### src/rtl/fetch_next_pc.sv
// Instruction-fetch stage beside the PC register: fetches the word at pc_atual,
// hands it to decode, and drives the next PC, waiting for the PC register to
// reflect it before issuing the following fetch.
module fetch_next_pc #(
  parameter logic [31:0] RESET_PC = 32'h0000_0000,
  parameter int unsigned PC_STEP  = 4
) (
  input  logic        clock,
  input  logic        reset,
  input  logic [31:0] pc_atual,
  input  logic        branch_taken,
  input  logic [31:0] branch_target,
  output logic        imem_req,
  output logic [31:0] imem_addr,
  input  logic        imem_ready,
  input  logic [31:0] imem_rdata,
  output logic        instr_valid,
  output logic [31:0] instrucao,
  output logic [31:0] instr_pc,
  input  logic        instr_ready,
  output logic [31:0] prox_instrucao,
  output logic        pc_update
);

  localparam int unsigned XLEN = 32;

  typedef enum logic [1:0] {
    S_IDLE   = 2'd0,
    S_REQ    = 2'd1,
    S_HOLD   = 2'd2,
    S_WAITPC = 2'd3
  } state_t;

  state_t          state_q, state_d;
  logic            imem_req_q, imem_req_d;
  logic [XLEN-1:0] imem_addr_q, imem_addr_d;
  logic            instr_valid_q, instr_valid_d;
  logic [XLEN-1:0] instrucao_q, instrucao_d;
  logic [XLEN-1:0] instr_pc_q, instr_pc_d;
  logic [XLEN-1:0] prox_q, prox_d;
  logic            pc_update_q, pc_update_d;
  logic            redirect_pend_q, redirect_pend_d;
  logic [XLEN-1:0] redirect_tgt_q, redirect_tgt_d;

  logic [XLEN-1:0] branch_tgt_c;
  logic [XLEN-1:0] seq_pc_c;
  logic [XLEN-1:0] req_tgt_c;

  // Word-aligned redirect, sequential successor (wraps mod 2^32), and the
  // redirect used when a fetch completes: a same-cycle pulse is the newest.
  assign branch_tgt_c = branch_target & 32'hFFFF_FFFC;
  assign seq_pc_c     = instr_pc_q + XLEN'(PC_STEP);
  assign req_tgt_c    = branch_taken ? branch_tgt_c : redirect_tgt_q;

  // State register.
  always_ff @(posedge clock) begin
    if (reset) begin
      state_q <= S_IDLE;
    end else begin
      state_q <= state_d;
    end
  end

  // Next-state logic; a redirect in S_WAITPC defers the PC compare a cycle.
  always_comb begin
    state_d = state_q;
    case (state_q)
      S_IDLE:   state_d = S_REQ;
      S_REQ:    if (imem_ready) begin
                  state_d = (redirect_pend_q || branch_taken) ? S_WAITPC : S_HOLD;
                end
      S_HOLD:   if (instr_ready || branch_taken) state_d = S_WAITPC;
      S_WAITPC: if (!branch_taken && (pc_atual == prox_q)) state_d = S_REQ;
      default:  state_d = S_IDLE;
    endcase
  end

  // Next values of the registered outputs and redirect bookkeeping.
  always_comb begin
    imem_req_d      = imem_req_q;
    imem_addr_d     = imem_addr_q;
    instr_valid_d   = instr_valid_q;
    instrucao_d     = instrucao_q;
    instr_pc_d      = instr_pc_q;
    prox_d          = prox_q;
    pc_update_d     = 1'b0;
    redirect_pend_d = redirect_pend_q;
    redirect_tgt_d  = redirect_tgt_q;
    case (state_q)
      S_IDLE: begin
        imem_addr_d = pc_atual;
        imem_req_d  = 1'b1;
      end
      S_REQ: begin
        if (imem_ready) begin
          imem_req_d  = 1'b0;
          instrucao_d = imem_rdata;
          instr_pc_d  = imem_addr_q;
          if (redirect_pend_q || branch_taken) begin
            prox_d          = req_tgt_c;
            pc_update_d     = 1'b1;
            redirect_pend_d = 1'b0;
          end else begin
            instr_valid_d = 1'b1;
          end
        end else if (branch_taken) begin
          redirect_pend_d = 1'b1;
          redirect_tgt_d  = branch_tgt_c;
        end
      end
      S_HOLD: begin
        if (instr_ready || branch_taken) begin
          instr_valid_d = 1'b0;
          pc_update_d   = 1'b1;
          prox_d        = branch_taken ? branch_tgt_c : seq_pc_c;
        end
      end
      S_WAITPC: begin
        if (branch_taken) begin
          prox_d      = branch_tgt_c;
          pc_update_d = 1'b1;
        end else if (pc_atual == prox_q) begin
          imem_addr_d = pc_atual;
          imem_req_d  = 1'b1;
        end
      end
      default: begin
      end
    endcase
  end

  // Datapath registers; reset abandons any in-flight fetch.
  always_ff @(posedge clock) begin
    if (reset) begin
      imem_req_q      <= 1'b0;
      imem_addr_q     <= '0;
      instr_valid_q   <= 1'b0;
      instrucao_q     <= '0;
      instr_pc_q      <= '0;
      prox_q          <= RESET_PC;
      pc_update_q     <= 1'b0;
      redirect_pend_q <= 1'b0;
      redirect_tgt_q  <= '0;
    end else begin
      imem_req_q      <= imem_req_d;
      imem_addr_q     <= imem_addr_d;
      instr_valid_q   <= instr_valid_d;
      instrucao_q     <= instrucao_d;
      instr_pc_q      <= instr_pc_d;
      prox_q          <= prox_d;
      pc_update_q     <= pc_update_d;
      redirect_pend_q <= redirect_pend_d;
      redirect_tgt_q  <= redirect_tgt_d;
    end
  end

  assign imem_req       = imem_req_q;
  assign imem_addr      = imem_addr_q;
  assign instr_valid    = instr_valid_q;
  assign instrucao      = instrucao_q;
  assign instr_pc       = instr_pc_q;
  assign prox_instrucao = prox_q;
  assign pc_update      = pc_update_q;

endmodule

### config.mk
export PLATFORM = asap7
export DESIGN_NAME = fetch_next_pc
export DESIGN_NICKNAME = d
export VERILOG_FILES = /design/src/rtl/fetch_next_pc.sv
export SDC_FILE = /design/constraint.sdc
export NUM_CORES = 1
export LEC_CHECK = 0
export BUFFER_PORTS_ARGS = -buffer_cell BUFx2_ASAP7_75t_R
export CAP_MARGIN = 15
export CORE_MARGIN = 1
export CORE_UTILIZATION = 50
export CORNER = TC
export CTS_BUF_LIST = BUFx16f_ASAP7_75t_R
export CTS_CLUSTER_DIAMETER = 20
export DETAILED_ROUTE_END_ITERATION = 8
export GPL_ROUTABILITY_DRIVEN = 0
export PLACE_DENSITY_LB_ADDON = 0.25
export SYNTH_ARGS = -nofsm -noshare
export SYNTH_HDL_FRONTEND = slang
export SYNTH_SLANG_ARGS = --single-unit
### constraint.sdc
# times in ps, capacitances in fF
create_clock -name clock -period 380 [get_ports clock]
set_input_delay 0 -clock clock [delete_from_list [all_inputs] [get_ports clock]]
set_output_delay 0 -clock clock [all_outputs]
set_load 1 [all_outputs]
### asap7_excerpts/config.mk
# Some lines of asap7/config.mk
# A value set with ?= is a default, which the design's own settings replace.
export DONT_USE_CELLS          = *x1p*_ASAP7* *xp*_ASAP7*
export DONT_USE_CELLS          += SDF* ICG*
export IO_PLACER_H             ?= M4
export IO_PLACER_V             ?= M5
export MIN_ROUTING_LAYER       ?= M2
export MIN_CLK_ROUTING_LAYER   ?= M4
export MAX_ROUTING_LAYER       ?= M7
### asap7_excerpts/tech.lef
# Some lines of asap7/lef/asap7_tech_1x_201209.lef
LAYER M2
  TYPE ROUTING ;
  DIRECTION HORIZONTAL ;
  WIDTH 0.018 ;
  PITCH 0.045 0.036 ;
END M2
LAYER M3
  TYPE ROUTING ;
  DIRECTION VERTICAL ;
  PITCH 0.036 ;
  WIDTH 0.018 ;
END M3
LAYER M4
  TYPE ROUTING ;
  DIRECTION HORIZONTAL ;
  PITCH 0.048 ;
  WIDTH 0.024 ;
END M4
LAYER M5
  TYPE ROUTING ;
  DIRECTION VERTICAL ;
  PITCH 0.048 ;
  WIDTH 0.024 ;
END M5
LAYER M6
  TYPE ROUTING ;
  DIRECTION HORIZONTAL ;
  PITCH 0.064 ;
  WIDTH 0.032 ;
END M6
LAYER M7
  TYPE ROUTING ;
  DIRECTION VERTICAL ;
  PITCH 0.064 ;
  WIDTH 0.032 ;
  TYPE ROUTING ;
  DIRECTION VERTICAL ;
END M7
# Some lines of asap7/lef/asap7sc7p5t_28_R_1x_220121a.lef
SITE asap7sc7p5t
  CLASS CORE ;
  SIZE 0.054 BY 0.270 ;
END asap7sc7p5t
### asap7_excerpts/setRC.tcl
# Some lines of asap7/setRC.tcl
# kohm/um and fF/um, for estimates until the routed wires are extracted.
set_layer_rc -layer M2 -resistance 4.62311E-02 -capacitance 1.84542E-01
set_layer_rc -layer M3 -resistance 3.63251E-02 -capacitance 1.53955E-01
set_layer_rc -layer M4 -resistance 2.03083E-02 -capacitance 1.89434E-01
set_layer_rc -layer M5 -resistance 1.93005E-02 -capacitance 1.71593E-01
set_layer_rc -layer M6 -resistance 1.18619E-02 -capacitance 1.76146E-01
set_layer_rc -layer M7 -resistance 1.25311E-02 -capacitance 1.47030E-01
set_wire_rc -signal -resistance 3.23151E-02 -capacitance 1.73323E-01
set_wire_rc -clock -resistance 5.13971E-02 -capacitance 1.44549E-01
### asap7_excerpts/cells.lib
/* Excerpt of the cell library that the flow read, with its values unchanged. Cells: for some kinds
   of gate, the type with the most instances after synthesis of run 1. It also covers part of the
   worst setup path after synthesis of run 1. Delay tables are given for some arcs of that path, cut
   to the rows and columns near its slews and loads. Of an arc's conditions, only those that set its
   delay on the path are kept. Further tables are examples, with their first few index points only.
   All files have the units and conditions of the first. Other cells, attributes and tables are
   omitted. */
/* asap7/lib/NLDM/asap7sc7p5t_AO_RVT_TT_nldm_211120.lib.gz */
library (asap7sc7p5t_AO_RVT_TT_nldm_211120) {
  delay_model : table_lookup;
  capacitive_load_unit (1,ff);
  leakage_power_unit : "1pW";
  time_unit : "1ps";
  voltage_unit : "1V";
  nom_temperature : 25;
  nom_voltage : 0.7;
  operating_conditions (PVT_0P7V_25C) {
    process : 1;
    temperature : 25;
    voltage : 0.7;
  }
  lu_table_template (delay_template_7x7_x1) {
    variable_1 : input_net_transition;
    variable_2 : total_output_net_capacitance;
  }
  cell (AO21x1_ASAP7_75t_R) {
    area : 0.08748;
    pin (Y) {
      direction : output;
      function : "(A1 * A2) + (B)";
      max_capacitance : 46.08;
      timing () {
        related_pin : "A2";
        timing_sense : positive_unate;
        timing_type : combinational;
        cell_fall (delay_template_7x7_x1) {
          index_1 ("20, 40, 80");
          index_2 ("0.72, 1.44, 2.88");
          values ( \
            "23.3386, 26.3504, 31.5679", \
            "28.2761, 31.4172, 36.8163", \
            "35.1346, 38.3814, 43.853" \
          );
        }
      }
    }
    pin (A1) {
      direction : input;
      capacitance : 0.556025;
    }
    pin (A2) {
      direction : input;
      capacitance : 0.57002;
    }
    pin (B) {
      direction : input;
      capacitance : 0.570737;
    }
  }
  cell (AOI221x1_ASAP7_75t_R) {
    area : 0.20412;
    pin (Y) {
      direction : output;
      function : "(!A1 * !B1 * !C) + (!A1 * !B2 * !C) + (!A2 * !B1 * !C) + (!A2 * !B2 * !C)";
      max_capacitance : 46.08;
      timing () {
        related_pin : "B1";
        timing_sense : negative_unate;
        timing_type : combinational;
        when : "(A1 * !A2 * B2 * !C)";
        cell_rise (delay_template_7x7_x1) {
          index_1 ("5, 10, 20");
          index_2 ("0.72, 1.44");
          values ( \
            "13.1439, 17.3886", \
            "14.4422, 18.7248", \
            "16.8971, 21.2242" \
          );
        }
      }
    }
    pin (A1) {
      direction : input;
      capacitance : 0.882277;
    }
    pin (A2) {
      direction : input;
      capacitance : 0.835462;
    }
    pin (B1) {
      direction : input;
      capacitance : 0.88196;
    }
    pin (B2) {
      direction : input;
      capacitance : 0.841105;
    }
    pin (C) {
      direction : input;
      capacitance : 0.869254;
    }
  }
}
/* asap7/lib/NLDM/asap7sc7p5t_INVBUF_RVT_TT_nldm_220122.lib.gz */
library (asap7sc7p5t_INVBUF_RVT_TT_nldm_211120) {
  cell (INVx1_ASAP7_75t_R) {
    area : 0.04374;
    leakage_power () {
      value : 51.1588;
    }
    pin (Y) {
      direction : output;
      function : "!A";
      max_capacitance : 46.08;
    }
    pin (A) {
      direction : input;
      capacitance : 0.619928;
    }
  }
}
/* asap7/lib/NLDM/asap7sc7p5t_OA_RVT_TT_nldm_211120.lib.gz */
library (asap7sc7p5t_OA_RVT_TT_nldm_211120) {
  power_lut_template (power_template_7x7_x1) {
    variable_1 : input_transition_time;
    variable_2 : total_output_net_capacitance;
  }
  cell (OA211x2_ASAP7_75t_R) {
    area : 0.11664;
    leakage_power () {
      value : 158.446;
    }
    pin (Y) {
      direction : output;
      function : "(A1 * B * C) + (A2 * B * C)";
      max_capacitance : 92.16;
      internal_power () {
        related_pin : "C";
        when : "(!A1 * A2 * B)";
        rise_power (power_template_7x7_x1) {
          index_1 ("5, 10, 20");
          index_2 ("1.44, 2.88");
          values ( \
            "0.182451, 0.188444", \
            "0.18054, 0.186668", \
            "0.179179, 0.184837" \
          );
        }
      }
    }
    pin (A1) {
      direction : input;
      capacitance : 0.488092;
    }
    pin (A2) {
      direction : input;
      capacitance : 0.516908;
    }
    pin (B) {
      direction : input;
      capacitance : 0.393812;
    }
    pin (C) {
      direction : input;
      capacitance : 0.404454;
    }
  }
}
/* asap7/lib/NLDM/asap7sc7p5t_SEQ_RVT_TT_nldm_220123.lib */
library (asap7sc7p5t_SEQ_RVT_TT_nldm_220123) {
  lu_table_template (delay_template_7x7) {
    variable_1 : input_net_transition;
    variable_2 : total_output_net_capacitance;
  }
  power_lut_template (passive_power_template_7x1) {
    variable_1 : input_transition_time;
  }
  cell (DFFHQNx1_ASAP7_75t_R) {
    area : 0.2916;
    leakage_power () {
      value : 229.737;
    }
    pin (QN) {
      direction : output;
      function : "IQN";
      max_capacitance : 46.08;
      timing () {
        related_pin : "CLK";
        timing_sense : non_unate;
        timing_type : rising_edge;
        cell_fall (delay_template_7x7) {
          index_1 ("5, 10, 20");
          index_2 ("1.44, 2.88, 5.76");
          values ( \
            "50.6291, 58.9449, 71.3712", \
            "52.3665, 60.6831, 73.1098", \
            "55.6394, 63.9543, 76.3841" \
          );
        }
      }
    }
    pin (CLK) {
      direction : input;
      capacitance : 0.474736;
      internal_power () {
        when : "(!D * !QN)";
        fall_power (passive_power_template_7x1) {
          index_1 ("5, 10, 20");
          values ( \
            "0.573837, 0.570405, 0.564506" \
          );
        }
      }
    }
    pin (D) {
      direction : input;
      capacitance : 0.558822;
    }
    ff (IQN,IQNN) {
      clocked_on : "CLK";
      next_state : "!D";
    }
  }
}
/* asap7/lib/NLDM/asap7sc7p5t_SIMPLE_RVT_TT_nldm_211120.lib.gz */
library (asap7sc7p5t_SIMPLE_RVT_TT_nldm_211120) {
  lu_table_template (delay_template_7x7_x1) {
    variable_1 : input_net_transition;
    variable_2 : total_output_net_capacitance;
  }
  cell (OR4x1_ASAP7_75t_R) {
    area : 0.10206;
    pin (Y) {
      direction : output;
      function : "(A) + (B) + (C) + (D)";
      max_capacitance : 46.08;
      timing () {
        related_pin : "C";
        timing_sense : positive_unate;
        timing_type : combinational;
        cell_fall (delay_template_7x7_x1) {
          index_1 ("5, 10, 20");
          index_2 ("2.88, 5.76, 11.52");
          values ( \
            "46.6531, 57.6871, 77.3839", \
            "47.6996, 58.7343, 78.4318", \
            "49.7185, 60.7637, 80.4681" \
          );
        }
      }
      timing () {
        related_pin : "D";
        timing_sense : positive_unate;
        timing_type : combinational;
        cell_fall (delay_template_7x7_x1) {
          index_1 ("20, 40");
          index_2 ("1.44, 2.88, 5.76, 11.52");
          values ( \
            "43.6281, 50.2253, 61.2706, 80.98", \
            "47.0284, 53.5922, 64.6341, 84.3385" \
          );
        }
      }
    }
    pin (A) {
      direction : input;
      capacitance : 0.596175;
    }
    pin (B) {
      direction : input;
      capacitance : 0.551855;
    }
    pin (C) {
      direction : input;
      capacitance : 0.547777;
    }
    pin (D) {
      direction : input;
      capacitance : 0.567232;
    }
  }
  cell (OR5x1_ASAP7_75t_R) {
    area : 0.11664;
    pin (Y) {
      direction : output;
      function : "(A) + (B) + (C) + (D) + (E)";
      max_capacitance : 46.08;
      timing () {
        related_pin : "D";
        timing_sense : positive_unate;
        timing_type : combinational;
        cell_fall (delay_template_7x7_x1) {
          index_1 ("20, 40, 80");
          index_2 ("0.72, 1.44, 2.88");
          values ( \
            "47.8468, 52.3726, 59.6515", \
            "51.3961, 55.9351, 63.1926", \
            "56.8545, 61.5112, 68.937" \
          );
        }
      }
    }
    pin (A) {
      direction : input;
      capacitance : 0.516661;
    }
    pin (B) {
      direction : input;
      capacitance : 0.469667;
    }
    pin (C) {
      direction : input;
      capacitance : 0.468006;
    }
    pin (D) {
      direction : input;
      capacitance : 0.468636;
    }
    pin (E) {
      direction : input;
      capacitance : 0.505944;
    }
  }
}
# Word level (Yosys, flattened, before mapping)
# Cells that the tools add are included.
# op_classes
n_eq_ne	13
muxes	31
n_reduce_logical	18
n_addsub	1
bitwise_logic	1
# op_table
cell	n
$mux W32	8
$pmux W32 S3	1
$pmux W32 S2	1
$add A32 B3 Y32 const B	1
$eq A32 B32 Y1	1
$ne A2 B2 Y1 const B	8
$mux W1	14
$reduce_and A3 Y1	3
$pmux W2 S4	1
$reduce_and A4 Y1	2
$mux W2	3
$pmux W1 S3	2
$reduce_bool A2 Y1	3
$reduce_bool A3 Y1	2
$reduce_and A5 Y1	1
$eq A2 B2 Y1 const B	2
$reduce_and A2 Y1	2
$eq A2 B1 Y1 const B	1
$logic_not A2 Y1	1
$logic_or A1 B1 Y1	2
$ne A2 B1 Y1 const B	1
$pmux W1 S2	1
$logic_and A1 B1 Y1	1
$logic_not A1 Y1	1
$not A1 Y1	1
# totals
elab_cells	74
inputBits	101
out_inout_bits	131
register_bits	166

# Logic depth before layout (Yosys ltp)
# Gate-level depths: netlist of run 1.
# depth
depth_word	4
ltp_mapped	8
ltp_nobuf	6

# Worst setup path before layout of run 1
# OpenSTA, ideal clock, no wires.
# synth_path
path_kind	register to register
startpoint	reg instr_pc_q[5], in the netlist instr_pc[5]
endpoint	reg prox_q[26], in the netlist prox_instrucao[26]
synth_period_minus_slack_ps	326.3
t_arrival_ps	304.8
path_buffers	0
path_slack_ps	53.7
path_stages_with_launch	7
setup_time_ps	21.5
path_cell_list	DFFHQNx1 -> OR5x1 -> OR4x1 -> OR4x1 -> OR4x1 -> AO21x1 -> AOI221x1
# synth_via
elab_chain_cells	4
# synth_rtl
item	line	source
start: declaration	39	logic [XLEN-1:0] instr_pc_q, instr_pc_d;
start signal: assignment	149	instr_pc_q <= instr_pc_d;
$add A32 B3 Y32	52	assign seq_pc_c = instr_pc_q + XLEN'(PC_STEP);
$mux W32	115	prox_d = branch_taken ? branch_tgt_c : seq_pc_c;
$mux W32	112	if (instr_ready || branch_taken) begin
$pmux W32 S3	89	case (state_q)
end signal: assignment	150	prox_q <= prox_d;
end: declaration	40	logic [XLEN-1:0] prox_q, prox_d;
# Every way passes these cells. The select of a mux whose other input is x is not followed.
# A chain may end at the register's enable or synchronous reset.

# Final worst setup path of run 1
# layout_path
startpoint	reg instr_pc_q[4], in the netlist instr_pc[4]
endpoint	reg prox_q[26], in the netlist prox_instrucao[26]
# Same word-level chain as after synthesis.

# Cells and area after synthesis of run 1, for the excerpt's cell types
# synth_cells_by_type
lib_cell	n	area_um2
DFFHQNx1	166	48.406
INVx1	165	7.217
OA211x2	121	14.113
AO21x1	46	4.024
OR4x1	13	1.327
OR5x1	3	0.350
AOI221x1	2	0.408
types not in the excerpt (24)	446	45.475
total	962	121.320

# Worst setup path after synthesis of run 1, arc by arc
# OpenSTA, ideal clock, no wires.
# synth_path_start
path_kind	register to register
launch_clock_arrival_ps	0.0
# synth_arcs
lib_cell	pins	edges	in_slew_ps	load_cap_fF	arc_delay_ps	t_out_ps
DFFHQNx1	CLK->QN	rise->fall	0.0	3.16	58.4	58.4
OR5x1	D->Y	fall->fall	36.7	1.18	53.7	112.1
OR4x1	C->Y	fall->fall	19.7	3.54	52.2	164.3
OR4x1	D->Y	fall->fall	32.9	3.76	55.8	220.1
OR4x1	D->Y	fall->fall	34.4	1.60	46.8	266.9
AO21x1	A2->Y	fall->fall	20.5	0.88	24.1	291.0
AOI221x1	B1->Y	fall->rise	11.4	0.56	13.8	304.8
# synth_path_end
t_arrival_ps	304.8
t_required_ps	358.5
path_slack_ps	53.7

==> results of run 1 <==
## cells in the final DEF (no fill, tap or decap), types with 4 or more instances in the layout
cell type / n
AND2x2: 13
AND3x1: 11
AND4x1: 7
AO21x1: 46
AO221x1: 22
AO222x2: 4
AO32x1: 5
AOI21x1: 4
AOI22x1: 8
BUFx16f: 18
BUFx2: 402
BUFx3: 22
BUFx6f: 7
DFFHQNx1: 166
INVx1: 166
INVx2: 4
INVx3: 6
NAND2x1: 57
NOR2x1: 8
OA211x2: 121
OA21x2: 91
OA22x2: 4
OAI21x1: 10
OR2x2: 71
OR3x1: 22
OR4x1: 12
XNOR2x2: 11
XOR2x2: 21
## metrics by stage
stage	cells	power, mW
6_report	1473	1.51
5_1_grt	1473	1.55
4_1_cts	1471	1.51
3_5_place_dp	1266	0.926
3_3_place_gp	1266	0.925
2_1_floorplan	962	0.833
## repair_timing
action                                 in CTS  in global routing
setup buffers                               0                  2
endpoints found under the hold margin     111                  0
setup endpoints to repair                   0                  1
hold buffers                              173                  0
resized for setup                           0                  1
## area by class of cell
cell class | count | share of cell area
multi-input combinational | 565 | 0.383
sequential | 166 | 0.304
timing repair buffer | 431 | 0.203
inverter | 165 | 0.0455
clock buffer | 18 | 0.0363
tap | 114 | 0.0209
clock inverter | 14 | 0.00779
## where the power goes
group | leakage (nW) | switching (mW) | internal [mW]
registers | 37.2 | 0.0303 | 0.580
logic | 101 | 0.149 | 0.188
clock network | 10.3 | 0.229 | 0.337
## worst max-delay path: cells and delay by family, from the launching register on
| family | cells | cell delay, ps |
|---|---|---|
| AO/OA/AOI/OAI | 2 | 42 |
| AND/OR/NAND/NOR | 4 | 211 |
| flip-flops | 1 | 56 |
| buffers and inverters | 2 | 46 |
## registers in the layout, indices dropped and copies added (netlist names)
signal and cells:
pc_update 1, instrucao 32, state_q 2, prox_instrucao 32
redirect_pend_q 1, imem_addr 32, instr_valid 1, redirect_tgt_q 32
imem_req 1, instr_pc 32
## worst min-delay path by stage
stage	start	end	slack [ps]	depth (start not counted)
floorplan	reset	instr_valid$_SDFFE_PP0P_	-4	1
global placement	reset	instr_valid$_SDFFE_PP0P_	26	2
detailed placement	reset	instr_valid$_SDFFE_PP0P_	25	2
CTS	branch_taken	redirect_tgt_q[0]$_SDFFE_PP0P_	0.2	4
global route	pc_atual[30]	imem_addr[30]$_SDFFE_PP0P_	0.6	4
finish	pc_atual[19]	imem_addr[19]$_SDFFE_PP0P_	2	4
## layer usage
metal,global-route usage,vias up,wire (um),part of all wire
M2,0.316,5643,1250,0.37
M6,0,0,0,0
M7,0,-,0,0
M5,0.0328,0,118,0.035
M1,-,4058,-,-
M3,0.250,828,1560,0.46
M4,0.0409,150,455,0.13
## kinds of logic after synthesis
family                    after synthesis  share of synthesized area
DFF                                   166                      0.399
and+or+nand+nor                       209                      0.156
buffers and inverters                 231                     0.0994
AOI/OAI and AO/OA                     324                      0.304
xor gates and xnor gates               32                     0.0423
==> impl_results.md, run 1 <==
- Status: finished clean
- Final instance area: 159 um^2
- I/O pin cnt: 232
- Starting density of the core: 0.509
- Post-route DRC: 0
- Clock Sinks: 166
- Total track usage: 0.130
- Worst hold margin: 2.15 ps
- FFs w/ async S/R, synth: 0
- Fmax achieved: 2680 MHz
- Overflow after GRT: 0
- DRT Wirelength: 3390 um
- Root Driver: BUFx16f
- YS warnings: 1
- Area growth, synth to finish: 31.2%
- Area leader, netlist: DFFHQNx1
- Final core utilization: 0.667
- Drt via density: 7.25
- Routed vias: 10,700
- Flops & latches, synth: 166
- Core box area: 239 um^2
- Rows: 57
- Worst-margin pin slew: 312 ps
- Critical setup path kind: reg2reg
- 1st-iter DRT viols: 279
- Multi-input gate area: 60.9 um^2
- Top FF cell, synth: DFFHQNx1
- FF+latch area: 48.4 um^2
- R2R depth: 8
- Largest net degree at the start of global routing: 95
- Max transition margin: 0.0257
- Antenna diode count: 0
- R2R Path End: prox_instrucao[26]$_SDFFE_PP0P_
- DP Area: 139 um^2
- Slowest stage delay, CP: 57 ps
- Pre-CTS setup slack: 23.3 ps
- Max IR drop VDD: 5010 uV
- Leak: 149 nW
- First-pass GRT wire length: 5060 um
- Layout cell share with drive strength beyond 1: 0.589
- Worst Setup SP: instr_pc[4]$_SDFFE_PP0P_
- Hold Crit Class: in2reg
- Most instantiated cells after synthesis: DFFHQNx1 (166), INVx1 (165), OA211x2 (121), OA21x2 (91), OR2x2 (71)
- Yosys cell types: 31
- Final setup viols: 0
- Clk slew on worst S/H paths: 13 ps
- Vias in the first global route: 9,577
- Nets: 1,447
- CP Cell Sequence: OR5x1 -> BUFx6f -> OR4x2 -> OR4x1 -> OR4x1 -> AO21x1 -> AOI221x1 -> BUFx2
- Tmin final: 373 ps
- Final Hold Fails: 0
- Clock skew: 6.65 ps
- Max FO, Critical Path: 11
- Area share of the leading cell type in the synthesized netlist: 0.399
- Cell repeated most along the worst path: OR4x1
- Final Slew Violations: 0
- HPWL Detailed: 2390 um
- FF-to-FF Start: instr_pc[4]$_SDFFE_PP0P_
- Clk Latency, worst-skew pair: 61 ps
- Critical path arrival: 419 ps
- Fin crit share: 0.982
- CTS buffer count: 17
- Antenna-violating nets left: 0
- Worst Setup Start Kind: flop
- Setup TNS Final: 0 ps
- Routed length per instance: 2.30 um
- Slowest stage cell, crit path: OR4x2
- Fill count: 1,257
- CTS tree: done
- Worst Slack Setup Final: 6.92 ps
- Syn nets: 1,063
- Worst endpoint required time: 426 ps
- Max-Cap Viols: 0
- 1st-pass router iterations: 4
- Port bufs: 229
- Worst Setup EP: prox_instrucao[26]$_SDFFE_PP0P_
- Register area share after synthesis: 0.399
- Avg Cell Area, Syn: 0.126 um^2
- RSZ-0062 raised after global routing: no
- CTS Buffer Depth: 2
- Post-Synthesis Cells: 962
- Setup slack, reg-to-reg: 7 ps
- Die Y: 17.6 um
- Die Area: 309 um^2
- Die W: 17.6 um
- Top-count cell post-synth: DFFHQNx1
- Mapped Area: 121 um^2
- Pwr Density: 9510 nW/um^2
- Crit. End Element: flop
- Main area contributors after synthesis: DFFHQNx1 (40%), OA211x2 (12%), OA21x2 (7.7%), INVx1 (5.9%), OR2x2 (5.1%)
- Htree depth: 4
No activity file was read; power rests on OpenSTA's default activity.
==> run 2: changes to the inputs <==
--- a/config.mk
+++ b/config.mk
@@ -5,7 +5,7 @@
 export SDC_FILE = /design/constraint.sdc
 export NUM_CORES = 1
 export LEC_CHECK = 0
-export BUFFER_PORTS_ARGS = -buffer_cell BUFx2_ASAP7_75t_R
+export BUFFER_PORTS_ARGS = -buffer_cell BUFx3_ASAP7_75t_R
 export CAP_MARGIN = 15
 export CORE_MARGIN = 1
 export CORE_UTILIZATION = 50
==> run 2 against run 1 <==
Against the previous run:
- via count rose by 1.2%
- critical path type unchanged
- sequential cell count did not move
- clock power rose by 15%
- register-to-register slack got worse by 4 ps
- combinational power rose by 7.7%
- sequential share of layout area fell by 0.99 points
- sequential power barely moved
==> impl_results.md, run 2 (synthesis gave the netlist of run 1 again) <==
- Nets: 1,461 (+0.97%)
- Clock skew: 7.40 ps (+0.752 ps)
- HPWL Detailed: 2420 um (+1.3%)
- Post-route DRC: 0 (unchanged)
- Max IR drop VDD: 5220 uV (+4.2%)
- Rows: 57 (unchanged)
- Fmax achieved: 2650 MHz (-1.0%)
- Hold Crit Class: in2reg
- Max transition margin: 0.0888 (+0.0631)
- Total track usage: 0.133 (+0.00279)
- CTS buffer count: 17 (unchanged)
- Max-Cap Viols: 0 (unchanged)
- Die Area: 309 um^2 (unchanged)
- Final Slew Violations: 0 (unchanged)
- Final setup viols: 0 (unchanged)
- Clk slew on worst S/H paths: 13 ps (about the same)
- RSZ-0062 raised after global routing: no
- First-pass GRT wire length: 5160 um (+1.8%)
- Leak: 162 nW (+8.6%)
- Die Y: 17.6 um (unchanged)
- Final Hold Fails: 0 (unchanged)
- Worst Setup Start Kind: flop
- Critical path arrival: 423 ps (+4 ps)
- DP Area: 143 um^2 (+2.5%)
- Routed vias: 10,800 (+1.2%)
- Core box area: 239 um^2 (unchanged)
- Antenna diode count: 0 (unchanged)
- Overflow after GRT: 0 (unchanged)
- Pwr Density: 9880 nW/um^2 (+3.9%)
- Setup TNS Final: 0 ps (unchanged)
- Reg power frac: 0.376 (-0.028)
- Worst-margin pin slew: 292 ps (-20.2 ps)
- Starting density of the core: 0.509 (unchanged)
- Comb pwr share: 0.224 (about the same)
- Drt via density: 7.27 (+0.23%)
- Layout cell share with drive strength beyond 1: 0.595 (+0.00638)
- Worst endpoint required time: 426 ps (about the same)
- Status: finished clean
- Post-CTS setup repair buffer count: 0 (unchanged)
- Internal power: 1.20 mW (+8.4%)
- Most frequent cells in the layout: BUFx3 (255), BUFx2 (186), DFFHQNx1 (166), INVx1 (164), OA211x2 (121)
- Die W: 17.6 um (unchanged)
- Htree depth: 4 (unchanged)
- I/O pin cnt: 232 (unchanged)
- Switch share: 0.262 (-0.00734)
- Commonest non-fill, non-tap cell in the layout: BUFx3
- Area growth, synth to finish: 35.6%
- DRT Wirelength: 3450 um (+1.9%)
- Crit. End Element: flop
- Antenna-violating nets left: 0 (unchanged)
- Tmin final: 377 ps (+3.81 ps)
- Clock Sinks: 166 (unchanged)
- 1st-pass router iterations: 4 (unchanged)
- Fin crit share: 0.992 (+0.0100)
- Routed length per instance: 2.32 um (+0.90%)
- CTS tree: done
- Critical setup path kind: reg2reg
- Final instance area: 164 um^2 (+3.4%)
- CTS Buffer Depth: 2 (unchanged)
- Port bufs: 229 (unchanged)
- Root Driver: BUFx16f
- Max FO, Critical Path: 7 (-4)
- Net Sw Power: 426 uW (+4.4%)
- 1st-iter DRT viols: 373 (+34%)
- Clk Latency, worst-skew pair: 62 ps (about the same)
- Largest net degree at the start of global routing: 95 (unchanged)
- Vias in the first global route: 9,636 (+0.62%)
- Clk pwr share: 0.400 (+0.026)
==> run 2: cell types whose count changed in the layout (fill, tap and decap cells not counted), moves of 2 or more <==
cell / before / now
BUFx6f: 7 / 4
BUFx16f: 18 / 22
INVx6: 0 / 3
BUFx3: 22 / 255
INVx3: 6 / 3
BUFx2: 402 / 186
INVx1: 166 / 164
==> run 2: layer usage <==
layer | GRT usage | vias to the layer above | wire [um]
M7 | 0 | - | 0
M6 | 0 | 0 | 0
M5 | 0.0344 | 0 | 123
M4 | 0.0449 | 144 | 465
M3 | 0.256 | 891 | 1600
M2 | 0.317 | 5684 | 1260
M1 | - | 4086 | -
==> run 2: worst max-delay path, stage by stage, from the launching register on <==
cell and delay, ps:
DFFHQNx1 57, OR5x2 71, OR4x2 61, OR4x1 58, OR4x1 51, AO21x1 26
AOI221x1 15, BUFx2 21
==> run 2: final timing paths <==
kind / start / endpoint / slack (ps) / cells past startpoint
hold / removal: pc_atual[5] / imem_addr[5]$_SDFFE_PP0P_ / 3 / 4
setup reg to reg: instr_pc[4]$_SDFFE_PP0P_ / prox_instrucao[26]$_SDFFE_PP0P_ / 3 / 7
setup / recovery: instr_pc[4]$_SDFFE_PP0P_ / prox_instrucao[26]$_SDFFE_PP0P_ / 3 / 7
hold reg to reg: redirect_tgt_q[0]$_SDFFE_PP0P_ / redirect_tgt_q[0]$_SDFFE_PP0P_ / 61 / 2
==> run 2: power by group through the flow <==
| stage | Sequential, mW | Clock (mW) | Combinational, mW |
|---|---|---|---|
| finish | 0.611 | 0.651 | 0.363 |
| global route | 0.612 | 0.668 | 0.378 |
| CTS | 0.610 | 0.650 | 0.361 |
| detailed placement | 0.624 | 0 | 0.323 |
| global placement | 0.623 | 0 | 0.322 |
| floorplan | 0.619 | 0 | 0.213 |
==> run 2: timing repair <==
item / 4_1_cts / 5_1_grt
endpoints found under the setup margin: 0 / 1
endpoints found under the hold margin: 111 / 0
hold buffers: 186 / 0
resized for setup: 0 / 2
==> run 2: layout make-up <==
type,instances,area (um^2)
fill,1206,74.1
timing repair buffer,445,36.5
clock inverter,10,1.09
sequential,166,48.4
inverter,165,7.25
multi-input combinational,565,60.9
clock buffer,22,7.06
tap,114,3.32
==> run 2: through the flow <==
stage	power (mW)	utilization	setup WS, ps	std cells	hold slack, ps
2_1_floorplan	0.833	-	53.7	962	-4.31
3_3_place_gp	0.946	0.598	24.4	1269	20.5
3_5_place_dp	0.947	0.598	21.7	1269	19.9
4_1_cts	1.62	0.689	3.69	1487	0.0888
5_1_grt	1.66	0.690	0.0817	1487	0.768
6_report	1.62	0.690	3.11	1487	2.88
==> run 3: changes to the inputs <==
--- a/config.mk
+++ b/config.mk
@@ -5,7 +5,7 @@
 export SDC_FILE = /design/constraint.sdc
 export NUM_CORES = 1
 export LEC_CHECK = 0
-export BUFFER_PORTS_ARGS = -buffer_cell BUFx3_ASAP7_75t_R
+export BUFFER_PORTS_ARGS = -buffer_cell BUFx4_ASAP7_75t_R
 export CAP_MARGIN = 15
 export CORE_MARGIN = 1
 export CORE_UTILIZATION = 50
==> run 3 against run 2 <==
Against the previous run:
- register-to-register slack better by 17 ps
- critical endpoint is now prox_instrucao[25]$_SDFFE_PP0P_
- wire length is 1.3% lower
- cell count is 2.0% lower
- first-iteration DRC count is 25% lower
- sequential power hardly changed
- total power is 3.0% lower
- combinational power hardly changed
- largest cell class unchanged
- global-route usage is 0.25 points lower
==> impl_results.md, run 3 (synthesis gave the netlist of run 1 again) <==
- Status: finished clean
- DRT Wirelength: 3410 um (-1.3%)
- Drt via density: 7.28 (+0.24%)
- Fin crit share: 0.947 (-0.0447)
- Vias in the first global route: 9,628 (-0.083%)
- M4 WL: 417 um (-10%)
- Worst endpoint required time: 431 ps (+5 ps)
- Crit. End Element: flop
- Nets: 1,432 (-2.0%)
- Clk pwr share: 0.381 (-0.019)
- R2R depth: 6 (-1)
- Starting density of the core: 0.509 (unchanged)
- Final Slew Violations: 0 (unchanged)
- Layout cell share with drive strength beyond 1: 0.585 (-0.0102)
- Internal power: 1.16 mW (-3.6%)
- CTS buffer count: 17 (unchanged)
- FF-to-FF Start: instr_pc[6]$_SDFFE_PP0P_
- Setup TNS Final: 0 ps (unchanged)
- Leak: 163 nW (+0.59%)
- Die Area: 309 um^2 (unchanged)
- DR WL M3: 1590 um (-1.1%)
- Htree depth: 4 (unchanged)
- RSZ-0062 raised after global routing: no
- Largest net degree at the start of global routing: 132 (+39%)
- First-pass GRT wire length: 5070 um (-1.7%)
- Post-route DRC: 0 (unchanged)
- Worst-case hold path end point: imem_addr[14]$_SDFFE_PP0P_
- CTS tree: done
- 1st-pass router iterations: 4 (unchanged)
- Tmin final: 360 ps (-17.0 ps)
- Final Hold Fails: 0 (unchanged)
- Post-CTS setup repair buffer count: 0 (unchanged)
- Rows: 57 (unchanged)
- Clk Latency, worst-skew pair: 62 ps (about the same)
- Clk slew on worst S/H paths: 14 ps (about the same)
- Top Layer Used: M5
- CTS hold repair buffers: 160 (-14%)
- Overflow after GRT: 0 (unchanged)
- Commonest non-fill, non-tap cell in the layout: BUFx4
- Pwr Density: 9540 nW/um^2 (-3.4%)
- Wl on M2: 1280 um (+1.9%)
- Slowest stage delay, CP: 66 ps (-6 ps)
- Fmax achieved: 2780 MHz (+4.7%)
- Top delay family on crit path: simple AND/OR/NAND/NOR gates
- Switch share: 0.267 (+0.00461)
- Worst Setup Start Kind: flop
- Antenna diode count: 0 (unchanged)
- Area growth, synth to finish: 36.2%
- Max FO, Critical Path: 5 (-2)
- Die W: 17.6 um (unchanged)
- DP Area: 146 um^2 (+2.2%)
- CP Cell Sequence: OR5x1 -> OR4x1 -> OR4x1 -> OR4x1 -> AO31x2 -> AO32x1
- Worst-margin pin slew: 296 ps (+4.35 ps)
- Hold Crit Class: in2reg
- Final setup viols: 0 (unchanged)
- Setup slack, reg-to-reg: 20 ps (+17 ps)
- 1st-iter DRT viols: 279 (-25%)
- Critical setup path kind: reg2reg
- Max IR drop VDD: 5850 uV (+12%)
- Net Sw Power: 420 uW (-1.2%)
- HPWL Detailed: 2380 um (-1.5%)
- Post_cts resized: 0 (unchanged)
- I/O pin cnt: 232 (unchanged)
- Die Y: 17.6 um (unchanged)
- Total Power: 1.58 mW (-3.0%)
- Routed length per instance: 2.34 um (+0.66%)
- Critical path arrival: 411 ps (-12 ps)
- Total track usage: 0.131 (-0.00251)
- Routed vias: 10,600 (-1.7%)
- Root Driver: BUFx16f
- Cell repeated most along the worst path: OR4x1
- Core box area: 239 um^2 (unchanged)
- Antenna-violating nets left: 0 (unchanged)
- Max transition margin: 0.0752 (-0.0136)
- Clock Sinks: 166 (unchanged)
- CTS Buffer Depth: 2 (unchanged)
- Hold_sp: pc_atual[14]
- Most frequent cells in the layout: BUFx4 (229), DFFHQNx1 (166), INVx1 (164), BUFx2 (162), OA211x2 (121)
- Hold Path Depth: 4 (unchanged)
- Slowest stage cell, crit path: OR5x1
- Reg power frac: 0.387 (+0.011)
- Final instance area: 165 um^2 (+0.49%)
- Comb pwr share: 0.232 (+0.008)
- Port bufs: 229 (unchanged)
- Max-Cap Viols: 0 (unchanged)
- R2R Path End: prox_instrucao[25]$_SDFFE_PP0P_
- WP buf/inv: 0 (-1)
- Clock skew: 7.53 ps (+0.126 ps)
run 3: per-layer routing:
| layer | vias up | track usage |
|---|---|---|
| M1 | 4028 | - |
| M2 | 5665 | 0.317 |
| M3 | 775 | 0.253 |
| M4 | 152 | 0.0395 |
| M5 | 0 | 0.0312 |
| M6 | 0 | 0 |
| M7 | - | 0 |
run 3: power groups by stage:
| stage | Combinational (mW) | Sequential [mW] | Clock (mW) |
|---|---|---|---|
| finish | 0.366 | 0.611 | 0.600 |
| global route | 0.379 | 0.612 | 0.616 |
| CTS | 0.363 | 0.610 | 0.600 |
| detailed placement | 0.333 | 0.624 | 0 |
| global placement | 0.332 | 0.623 | 0 |
| floorplan | 0.213 | 0.619 | 0 |
run 3: metrics by stage:
stage,hold WS (ps),setup slack (ps),util,instances
after detailed placement,26.1,24.5,0.611,1264
after CTS,0.105,16.3,0.692,1456
after global routing,4.21,15.7,0.693,1458
after floorplan,-4.31,53.7,-,962
final,6.71,20.1,0.693,1458
after global placement,26.6,27.2,0.611,1264
run 3: area by class of cell:
type                       count  area, um^2
clock buffer                  19        6.09
clock inverter                13        1.56
fill                        1194        73.2
inverter                     165        7.25
multi-input combinational    565        60.9
sequential                   166        48.4
tap                          114        3.32
timing repair buffer         416        37.8
run 3: worst max-delay path by stage:
stage / startpoint / slack, ps / cells after the start / endpoint
CTS: instr_pc[6]$_SDFFE_PP0P_ / 16 / 6 / prox_instrucao[25]$_SDFFE_PP0P_
finish: instr_pc[6]$_SDFFE_PP0P_ / 20 / 6 / prox_instrucao[25]$_SDFFE_PP0P_
global route: instr_pc[6]$_SDFFE_PP0P_ / 16 / 6 / prox_instrucao[25]$_SDFFE_PP0P_
detailed placement: instr_pc[6]$_SDFFE_PP0P_ / 24 / 6 / prox_instrucao[26]$_SDFFE_PP0P_
floorplan: instr_pc[5]$_SDFFE_PP0P_ / 54 / 6 / prox_instrucao[26]$_SDFFE_PP0P_
global placement: instr_pc[6]$_SDFFE_PP0P_ / 27 / 6 / prox_instrucao[26]$_SDFFE_PP0P_
run 3: worst reg2reg max path: stages, from the launching register on:
cell      delay [ps]
DFFHQNx1          60
OR5x1             66
OR4x1             61
OR4x1             62
OR4x1             51
AO31x2            23
AO32x1            28
